$ cat config.mk
export PLATFORM = ihp-sg13g2
export DESIGN_NAME = core_inst_seq
export DESIGN_NICKNAME = d
export VERILOG_FILES = /design/src/rtl/core_inst_seq.sv
export SDC_FILE = /design/constraint.sdc
export NUM_CORES = 1
export LEC_CHECK = 0
export ABC_CLOCK_PERIOD_IN_PS = 2600
export BUFFER_PORTS_ARGS = -buffer_cell sg13g2_buf_1
export CAP_MARGIN = 20
export CORE_AREA = 20 20 83 86
export DETAILED_ROUTE_END_ITERATION = 8
export DIE_AREA = 0 0 103 106
export MAX_ROUTING_LAYER = Metal4
export PLACE_DENSITY = 0.66
export SLEW_MARGIN = 25
export SYNTH_ARGS = -nofsm -noshare
export SYNTH_HDL_FRONTEND = slang
export SYNTH_SLANG_ARGS = --single-unit
$ cat constraint.sdc
create_clock -name clk -period 2.6 [get_ports clk]
set_clock_uncertainty 0.1 [all_clocks]
set_input_delay 0.39 -clock clk [delete_from_list [all_inputs] [get_ports clk]]
set_output_delay 0.39 -clock clk [all_outputs]
set_load 0.02 [all_outputs]
$ cat src/rtl/core_inst_seq.sv
// Instruction sequencer for one attention tile: Q/K load, kernel preload, execute, drain, ofifo->pmem, SFP acc/div.
// Optional SEQ_PERF_CNT_EN adds a 32-bit busy-cycle counter output (cycle_cnt).
module core_inst_seq #(
  parameter int COL       = 8,
  parameter int Q_LEN     = 8,
  parameter int DRAIN_CYC = 16
) (
  input  logic        clk,
  input  logic        reset,
  input  logic        start,
  input  logic        data_valid,
  output logic        data_req,
  output logic [18:0] inst,
  output logic        busy,
  output logic        done
`ifdef SEQ_PERF_CNT_EN
  ,
  output logic [31:0] cycle_cnt
`endif
);

  typedef enum logic [3:0] {
    IDLE, QLOAD, KLOAD, KPRE, EXEC, DRAIN, OFIFO, ACC, DIV_RD, DIV_WR, DONE
  } state_e;

  localparam logic [4:0] Q_LAST     = 5'(Q_LEN - 1);
  localparam logic [4:0] Q_END      = 5'(Q_LEN);
  localparam logic [4:0] COL_LAST   = 5'(COL - 1);
  localparam logic [4:0] DRAIN_LAST = 5'(DRAIN_CYC - 1);

  state_e     state_q;
  logic [4:0] idx_q;
  logic [3:0] addr;

  assign addr = idx_q[3:0];

  // NOTE: sequential state uses non-blocking assignments so every register samples pre-edge values.
  always_ff @(posedge clk or negedge reset) begin
    if (!reset) begin
      state_q <= IDLE;
      idx_q   <= '0;
    end else begin
      unique case (state_q)
        IDLE: if (start) begin
          state_q <= QLOAD;
          idx_q   <= '0;
        end
        QLOAD: if (data_valid) begin
          if (idx_q == Q_LAST) begin state_q <= KLOAD; idx_q <= '0; end
          else idx_q <= idx_q + 5'd1;
        end
        KLOAD: if (data_valid) begin
          if (idx_q == COL_LAST) begin state_q <= KPRE; idx_q <= '0; end
          else idx_q <= idx_q + 5'd1;
        end
        KPRE:
          if (idx_q == COL_LAST) begin state_q <= EXEC; idx_q <= '0; end
          else idx_q <= idx_q + 5'd1;
        EXEC:
          if (idx_q == Q_LAST) begin state_q <= DRAIN; idx_q <= '0; end
          else idx_q <= idx_q + 5'd1;
        DRAIN:
          if (idx_q == DRAIN_LAST) begin state_q <= OFIFO; idx_q <= '0; end
          else idx_q <= idx_q + 5'd1;
        OFIFO:
          if (idx_q == Q_LAST) begin state_q <= ACC; idx_q <= '0; end
          else idx_q <= idx_q + 5'd1;
        ACC:
          if (idx_q == Q_END) begin state_q <= DIV_RD; idx_q <= '0; end
          else idx_q <= idx_q + 5'd1;
        DIV_RD: state_q <= DIV_WR;
        DIV_WR:
          if (idx_q == Q_LAST) begin state_q <= DONE; idx_q <= '0; end
          else begin state_q <= DIV_RD; idx_q <= idx_q + 5'd1; end
        DONE: state_q <= IDLE;
        default: begin
          state_q <= IDLE;
          idx_q   <= '0;
        end
      endcase
    end
  end

  // NOTE: every output gets a default before the case so no path leaves a latch behind.
  always_comb begin
    inst     = '0;
    data_req = 1'b0;
    unique case (state_q)
      QLOAD: begin
        data_req     = 1'b1;
        inst[15:12]  = addr;
        inst[4]      = data_valid;
      end
      KLOAD: begin
        data_req     = 1'b1;
        inst[15:12]  = addr;
        inst[2]      = data_valid;
      end
      KPRE: begin
        inst[15:12]  = addr;
        inst[6]      = 1'b1;
        inst[3]      = 1'b1;
      end
      EXEC: begin
        inst[15:12]  = addr;
        inst[7]      = 1'b1;
        inst[5]      = 1'b1;
      end
      OFIFO: begin
        inst[16]     = 1'b1;
        inst[11:8]   = addr;
        inst[0]      = 1'b1;
      end
      ACC: begin
        // Read of row k overlaps accumulation of row k-1.
        if (idx_q < Q_END) begin
          inst[1]    = 1'b1;
          inst[11:8] = addr;
        end
        if (idx_q != 5'd0) inst[17] = 1'b1;
      end
      DIV_RD: begin
        inst[1]      = 1'b1;
        inst[11:8]   = addr;
      end
      DIV_WR: begin
        inst[18]     = 1'b1;
        inst[0]      = 1'b1;
        inst[11:8]   = addr;
      end
      default: ;
    endcase
  end

  assign busy = (state_q != IDLE);
  assign done = (state_q == DONE);

`ifdef SEQ_PERF_CNT_EN
  always_ff @(posedge clk or negedge reset) begin
    if (!reset)                       cycle_cnt <= '0;
    else if (state_q == IDLE && start) cycle_cnt <= '0;
    else if (busy)                    cycle_cnt <= cycle_cnt + 32'd1;
  end
`endif

endmodule
==> run_results.csv, run 1 <==
group,metric,value,unit
clock_tree,cts.path.max_buffers,2,
power,pwr_density_cell,491,nW/um^2
placement,placed_area,1750,um^2
global_routing,grt_pass1_vias,989,
detailed_routing,vias,986,
global_routing,antenna_found_initial,0,
detailed_routing,vias_per_cell,6.16,
detailed_routing,first_pass_iters,4,
detailed_routing,wl_metal2,1890,um
logic_synthesis,synth_seq_cells,9,
sta,whs,281,ps
cells_and_area,final_util,47.1,%
detailed_routing,wl_metal3,1510,um
detailed_routing,wl,3520,um
power,leakage,129,nW
placement,io_buffers,25,
placement,dp_hpwl,2870,um
clock_tree,cts_buffers,3,
setup_path,required,2110,ps
detailed_routing,drc,0,
cells_and_area,multi_input_area,1020,um^2
placement,dp.cells,156,
logic_synthesis,avgSynthCellArea,12.9,um^2
die,die_w,103,um
placement,pre_cts_slack,1030,ps
logic_synthesis,synth-seq-area-share,26.1,%
setup_path,crit_path_max_fanout,7,
global_routing,grt_pass1_wl,5870,um
setup_path,startpoint,"state_q[0]$_DFFE_PN0P_",
power,peakVddDrop,4.26,mV
clock_tree,clock_latency,160,ps
sta,finalHoldViolations,0,
cells_and_area,instances_no_fill,160,
clock_tree,clk_pin_slew_worst_paths,60,ps
die,row_count,16,
setup_path,critPathLaunchType,"flip-flop",
clock_tree,root_buffer,"buf_2",
logic_synthesis,yosysWarnings,1,
cells_and_area,syn_to_final_growth,5.26,%
die,core,3770,um^2
placement,gp_congestion,0.649,
cells_and_area,seq_area,441,um^2
clock_tree,cts.htree.levels,1,
clock_tree,cts_tree,"built",
clock_tree,cts_sinks,9,
cells_and_area,drive_above_1_share,6.25,%
setup_path,r2r-start,"state_q[1]$_DFFE_PN0P_",
die,n_tap_cell,0,
clock_tree,cts_setup_buffers,0,
logic_synthesis,syn_area,1690,um^2
global_routing,grt-ovfl-total,0,
sta,timing.final.crit_share,66.8,%
min_path,hold_start,"state_q[0]$_DFFE_PN0P_",
sta,slew_headroom,89.8,%
outcome,outcome,"finished, final reports clean",
power,finalPower,0.873,mW
logic_synthesis,synth.net_count,135,
sta,fin_setup_tns,0,ps
sta,max_freq,0.576,GHz
setup_path,arrival,1250,ps
logic_synthesis,netlist_instances,131,
cells_and_area,mostFrequentLayoutCells,"buf_1 (36), o21ai_1 (18), a21oi_1 (12)",
min_path,hold_class,"reg2reg",
sta,worst_slew_pin_slew,255,ps
sta,rsz0062_at_grt,"no",
clock_tree,ctsResizeCount,0,
clock_tree,ctsHoldBuffers,0,
detailed_routing,wl_per_cell,22.0,um
cells_and_area,antennaDiodeCount,0,
sta,drv_slew,0,
cells_and_area,fin_nets,165,
cells_and_area,final_common_cell,"buf_1",
die,die_area,10900,um^2
sta,drv_fanout,0,
detailed_routing,ant_nets,0,
detailed_routing,metal4_wirelength,125,um
detailed_routing,drt-initial-drc-count,60,
global_routing,grt_max_degree,9,
global_routing,global_route.usage.total,6.65,%
setup_path,cp-end-kind,"output port",
setup_path,criticalPathCategory,"reg2out",
die,initial_core_util,44.8,%
cells_and_area,final_cell_area,1780,um^2
flow_run,cap_violations,0,
sta,setup_viol,0,
die,fp.dieH,106,um
die,io_pins,26,
sta,finalCriticalPeriod,1740,ps
logic_synthesis,synth.distinct_cells,28,
sta,finalWorstSetupSlack,863,ps
cells_and_area,fillers,250,
## layer usage
metal   GRT usage, %  share of wire [%]
Metal2          12.7                 54
Metal3          7.08                 43
Metal4             0                3.5
Metal5             -                  0
## worst max-delay path, cell delays in order, from the launching register on
cell and delay [ps]:
dfrbpq_1 250, buf_1 170, buf_1 160, nand2b_1 170
nor2_1 120, nand2b_1 90, buf_1 130
## power breakdown
part	internal (mW)	switching [mW]
registers	0.251	0.0412
clock network	0.0242	0.0330
logic	0.207	0.316
total	0.482	0.390
## cell type report
| type | instances | area share (%) |
|---|---|---|
| clock inverter | 1 | 0.306 |
| clock buffer | 3 | 1.53 |
| timing repair buffer | 36 | 14.7 |
| multi-input combinational | 107 | 57.4 |
| sequential | 9 | 24.8 |
| inverter | 4 | 1.22 |
## cell usage after synthesis (all sizes together)
library cell	number	area [um^2]
a21o	2	25.4
a21oi	12	109
a221oi	2	29.0
and2	7	63.5
and3	1	12.7
and4	1	14.5
buf	11	205
dfrbpq	9	441
inv	4	21.8
mux2	1	18.1
nand2	11	83.5
nand2b	9	81.6
nand3	6	54.4
nand3b	3	38.1
nand4	2	21.8
nor2	11	83.5
nor2b	8	83.5
nor3	7	78.0
o21ai	18	163
or2	4	36.3
or3	2	25.4
## sequential cells by signal, indices dropped and copies added, names as in the netlist
signal   count
idx_q        5
state_q      4
## cells by family after synthesis
family	Yosys count	share of synthesized area, %
compound gates	34	19.3
mux	1	1.07
buf+inv	15	13.4
flops	9	26.1
simple gates	72	40.1
## path summary, 6_finish.rpt
kind	end	slack [ps]	depth (start not counted)
min in group asynchronous	idx_q[2]$_DFFE_PN0P_	300	1
worst min-delay path	state_q[0]$_DFFE_PN0P_	280	1
worst max register to register	idx_q[1]$_DFFE_PN0P_	1020	9
max in group asynchronous	state_q[1]$_DFFE_PN0P_	1810	2
worst min register to register	state_q[0]$_DFFE_PN0P_	280	1
worst max-delay path	inst[0]	860	6
Power figures use the tool's default switching activity.
==> run 2, diff against run 1 <==
Settings changed: ABC_CLOCK_PERIOD_IN_PS 2600 to 1410, PLACE_DENSITY 0.66 to 0.69.
Clock period 2.6 ns to 1.41 ns, I/O delays scaled along.
==> run_results.csv, run 2 (synthesized netlist as in run 1, its figures left out) <==
group,metric,value,unit
global_routing,global_route.usage.total,6.66,%
placement,dp.cells,159,
cells_and_area,final_util,49.5,%
sta,whs,218,ps
clock_tree,clock_latency,150,ps
placement,io_buffers,25,
placement,pre_cts_slack,71.9,ps
power,pwr_density_cell,906,nW/um^2
cells_and_area,fin_nets,171,
die,n_tap_cell,0,
detailed_routing,wl,3690,um
sta,fin_setup_tns,0,ps
global_routing,antenna_found_initial,0,
setup_path,required,1340,ps
detailed_routing,vias,1007,
power,leakage,126,nW
min_path,hold_class,"in2async",
clock_tree,root_buffer,"buf_2",
sta,finalHoldViolations,0,
setup_path,crit_path_top_delay_cell,"dfrbpq_1",
flow_run,cap_violations,0,
die,row_count,16,
placement,gp_congestion,0.646,
cells_and_area,largest_register_ff_count,5,
cells_and_area,regMostFlops,"idx_q",
setup_path,crit_path_max_fanout,8,
cells_and_area,instances_no_fill,166,
placement,dp_hpwl,2960,um
cells_and_area,largest_registers,"idx_q x5, state_q x4",
detailed_routing,first_pass_iters,4,
detailed_routing,wl_per_cell,22.2,um
sta,slew_headroom,93.0,%
die,fp.dieH,106,um
clock_tree,clk_pin_slew_worst_paths,60,ps
detailed_routing,drt-initial-drc-count,85,
clock_tree,cts_sinks,9,
die,die_area,10900,um^2
sta,rsz0062_at_grt,"no",
sta,max_freq,0.762,GHz
setup_path,cp_cell_sequence,"nor2b_2, nand2_1, o21ai_1, a221oi_1, buf_2, a21oi_1, o21ai_1",
die,core,3770,um^2
die,initial_core_util,44.8,%
global_routing,grt_pass1_vias,978,
detailed_routing,ant_nets,0,
clock_tree,cts.htree.levels,1,
die,io_pins,26,
clock_tree,ctsHoldBuffers,0,
setup_path,critPathMaxStageDelay,280,ps
sta,setup_viol,0,
setup_path,cp-end-kind,"flip-flop",
global_routing,grt_max_degree,9,
setup_path,criticalPathCategory,"reg2reg",
cells_and_area,drive_above_1_share,11.4,%
cells_and_area,syn_to_final_growth,10.5,%
cells_and_area,final_common_cell,"buf_1",
sta,finalWorstSetupSlack,97.2,ps
setup_path,cp_common_cell,"o21ai_1",
clock_tree,cts.path.max_buffers,2,
detailed_routing,vias_per_cell,6.07,
setup_path,critPathLaunchType,"flip-flop",
sta,worst_slew_pin_slew,175,ps
global_routing,grt-ovfl-total,0,
outcome,outcome,"finished, final reports clean",
sta,timing.final.crit_share,93.1,%
global_routing,grt_pass1_wl,5910,um
clock_tree,cts_buffers,3,
sta,drv_slew,0,
clock_tree,cts_tree,"built",
power,peakVddDrop,3.56,mV
cells_and_area,mostFrequentLayoutCells,"buf_1 (40), o21ai_1 (18), a21oi_1 (12)",
setup_path,arrival,1250,ps
cells_and_area,antennaDiodeCount,0,
sta,drv_fanout,0,
detailed_routing,drc,0,
sta,finalCriticalPeriod,1310,ps
die,die_w,103,um
[run 2: cell count changes in the layout (fill, tap and decap cells not counted)]
cell,before,now
dfrbpq_1,9,5
buf_2,3,4
buf_8,0,1
nor3_1,5,3
nand2b_2,0,1
nand2b_1,9,8
nor3_2,2,4
buf_1,36,40
dfrbpq_2,0,4
[run 2: through the flow]
stage               power, mW  instance area (um^2)
finish                   1.69                  1870
global route             1.81                  1870
CTS                      1.65                  1820
detailed placement       1.55                  1780
global placement         1.53                  1780
floorplan                1.42                  1690
[run 2: routing by layer]
| metal | wire length [um] | GRT usage (%) |
|---|---|---|
| Metal2 | 1980 | 12.9 |
| Metal3 | 1560 | 6.98 |
| Metal4 | 149 | 0 |
| Metal5 | 0 | - |
[run 2: layout make-up]
class / count / area [um^2]
clock inverter: 1 / 5.44
timing repair buffer: 42 / 323
fill: 240 / 1910
multi-input combinational: 107 / 1040
inverter: 4 / 21.8
sequential: 9 / 448
clock buffer: 3 / 27.2
[run 2: timing repair]
| action | CTS | global route |
|---|---|---|
| gates resized for setup | 1 | 6 |
| setup buffers | 0 | 3 |
| endpoints found under the setup margin | 4 | 11 |
| pin swaps | 0 | 1 |
[run 2: worst paths after layout]
check,startpoint,endpoint,slack (ps),cells past startpoint
worst max-delay path,idx_q[3]$_DFFE_PN0P_,idx_q[3]$_DFFE_PN0P_,100,7
worst min register to register,state_q[2]$_DFFE_PN0P_,state_q[2]$_DFFE_PN0P_,270,2
worst max register to register,idx_q[3]$_DFFE_PN0P_,idx_q[3]$_DFFE_PN0P_,100,7
worst min-delay path,reset,state_q[1]$_DFFE_PN0P_,220,1
min in group clk,state_q[2]$_DFFE_PN0P_,state_q[2]$_DFFE_PN0P_,270,2
max in group asynchronous,reset,idx_q[0]$_DFFE_PN0P_,790,2
[run 2: power breakdown]
part | total [mW] | internal [mW] | switching [mW]
Clock | 0.0965 | 0.0443 | 0.0521
Combinational | 1.04 | 0.438 | 0.603
Sequential | 0.554 | 0.472 | 0.0818
[run 2: critical path: cells and delay by family, from the launching register on]
family	cells	cell delay (ps)
AO/OA/AOI/OAI	4	390
flip-flops	1	280
AND/OR/NAND/NOR	2	310
buffers and inverters	1	110
==> run 3, diff against run 2 <==
Settings changed: PLACE_DENSITY 0.69 to default, PLACE_DENSITY_LB_ADDON from default to 0.15.
==> run_results.csv, run 3 (synthesized netlist as in run 1, its figures left out) <==
group,metric,value,unit
global_routing,grt_pass1_wl,5800,um
detailed_routing,first_pass_iters,4,
die,core,3770,um^2
setup_path,required,1100,ps
placement,gp_congestion,0.663,
sta,drv_fanout,0,
sta,setup_viol,0,
cells_and_area,fin_nets,169,
detailed_routing,wl_metal2,1890,um
power,peakVddDrop,7.57,mV
die,die_area,10900,um^2
outcome,outcome,"finished, final reports clean",
die,io_pins,26,
clock_tree,root_buffer,"buf_2",
power,pwr_density_cell,910,nW/um^2
clock_tree,cts_tree,"built",
placement,dp_hpwl,2870,um
sta,max_freq,0.756,GHz
sta,finalHoldViolations,0,
detailed_routing,wl_per_cell,21.7,um
die,n_tap_cell,0,
cells_and_area,final_common_cell,"buf_1",
global_routing,global_route.usage.total,6.52,%
global_routing,grt-ovfl-total,0,
cells_and_area,largest_register_ff_count,5,
cells_and_area,instances_no_fill,164,
cells_and_area,fillers,248,
placement,io_buffers,25,
global_routing,grt_pass1_vias,1014,
die,fp.dieH,106,um
die,row_count,16,
cells_and_area,mostFrequentLayoutCells,"buf_1 (32), o21ai_1 (18), a21oi_1 (12)",
detailed_routing,drt-initial-drc-count,48,
global_routing,antenna_found_initial,0,
setup_path,criticalPathCategory,"reg2out",
cells_and_area,antennaDiodeCount,0,
flow_run,cap_violations,0,
clock_tree,clock_latency,160,ps
sta,drv_slew,0,
sta,whs,205,ps
detailed_routing,metal4_wirelength,12,um
setup_path,startpoint,"state_q[0]$_DFFE_PN0P_",
detailed_routing,wl,3570,um
clock_tree,clk_pin_slew_worst_paths,60,ps
detailed_routing,drc,0,
detailed_routing,vias,976,
power,leakage,124,nW
detailed_routing,vias_per_cell,5.95,
cells_and_area,drive_above_1_share,15.9,%
setup_path,arrival,1010,ps
die,initial_core_util,44.8,%
setup_path,crit_path_max_fanout,7,
placement,dp.cells,159,
clock_tree,cts_sinks,9,
clock_tree,ctsHoldBuffers,0,
clock_tree,cts.htree.levels,1,
detailed_routing,wl_metal3,1670,um
setup_path,critPathLaunchType,"flip-flop",
die,die_w,103,um
clock_tree,cts_buffers,3,
sta,worst_slew_pin_slew,229,ps
sta,rsz0062_at_grt,"no",
detailed_routing,ant_nets,0,
setup_path,cp-end-kind,"output port",
cells_and_area,largest_registers,"idx_q x5, state_q x4",
cells_and_area,syn_to_final_growth,11.0,%
sta,slew_headroom,90.9,%
clock_tree,cts.path.max_buffers,2,
setup_path,r2r-start,"state_q[0]$_DFFE_PN0P_",
cells_and_area,regMostFlops,"idx_q",
sta,finalCriticalPeriod,1320,ps
min_path,hold_class,"in2async",
sta,timing.final.crit_share,93.8,%
global_routing,grt_max_degree,9,
sta,fin_setup_tns,0,ps
==> run 3: changes by cell type in the layout (fill, tap and decap cells not counted), sizes merged <==
cell	previous run	this run
buf	45	43
==> run 3: metrics by stage <==
| step | util, % | power, mW | cell area, um^2 | worst slack (ps) |
|---|---|---|---|---|
| floorplan | - | 1.42 | 1690 | 246 |
| global placement | 47.4 | 1.55 | 1790 | 150 |
| detailed placement | 47.4 | 1.55 | 1790 | 142 |
| CTS | 48.7 | 1.67 | 1840 | 6.57 |
| global route | 49.7 | 1.82 | 1870 | 9.94 |
| finish | 49.7 | 1.70 | 1870 | 87.5 |
==> run 3: path summary, 6_finish.rpt <==
kind / cells past startpoint / slack (ps) / endpoint
setup / recovery: 6 / 90 / inst[11]
hold / removal: 1 / 210 / idx_q[0]$_DFFE_PN0P_
setup reg to reg: 6 / 180 / state_q[0]$_DFFE_PN0P_
hold reg to reg: 1 / 230 / state_q[2]$_DFFE_PN0P_
max in group asynchronous: 2 / 790 / state_q[1]$_DFFE_PN0P_
min in group clk: 1 / 230 / state_q[2]$_DFFE_PN0P_
==> run 3: power by group <==
part / internal, mW / switching [mW]
combinational: 0.455 / 0.597
clock: 0.0445 / 0.0581
sequential: 0.471 / 0.0793
==> run 3: metal layers <==
layer   global-route usage [%]  part of all wire, %  vias to the layer above
Metal3                    7.57                   47                        2
Metal5                       -                    0                        -
Metal4                       0                 0.34                        0
Metal2                    11.6                   53                      454
Metal1                       -                    -                      520
==> run 3: critical path: stages (launching register included) <==
cell	delay, ps
dfrbpq_2	230
buf_8	100
inv_1	90
buf_1	100
nand3_1	110
a21oi_1	90
buf_1	130
==> run 3: repair_timing <==
action / CTS / global route
endpoints found under the setup margin: 7 / 10
gates resized for setup: 3 / 10
setup buffers: 0 / 1
gates cloned: 0 / 0
pin swaps: 0 / 1
==> run 3: layout make-up <==
cell class | count | area [um^2] | area share, %
clock buffer | 3 | 27.2 | 1.45
multi-input combinational | 107 | 1050 | 55.9
clock inverter | 1 | 5.44 | 0.290
sequential | 9 | 448 | 23.9
inverter | 4 | 21.8 | 1.16
timing repair buffer | 40 | 325 | 17.3
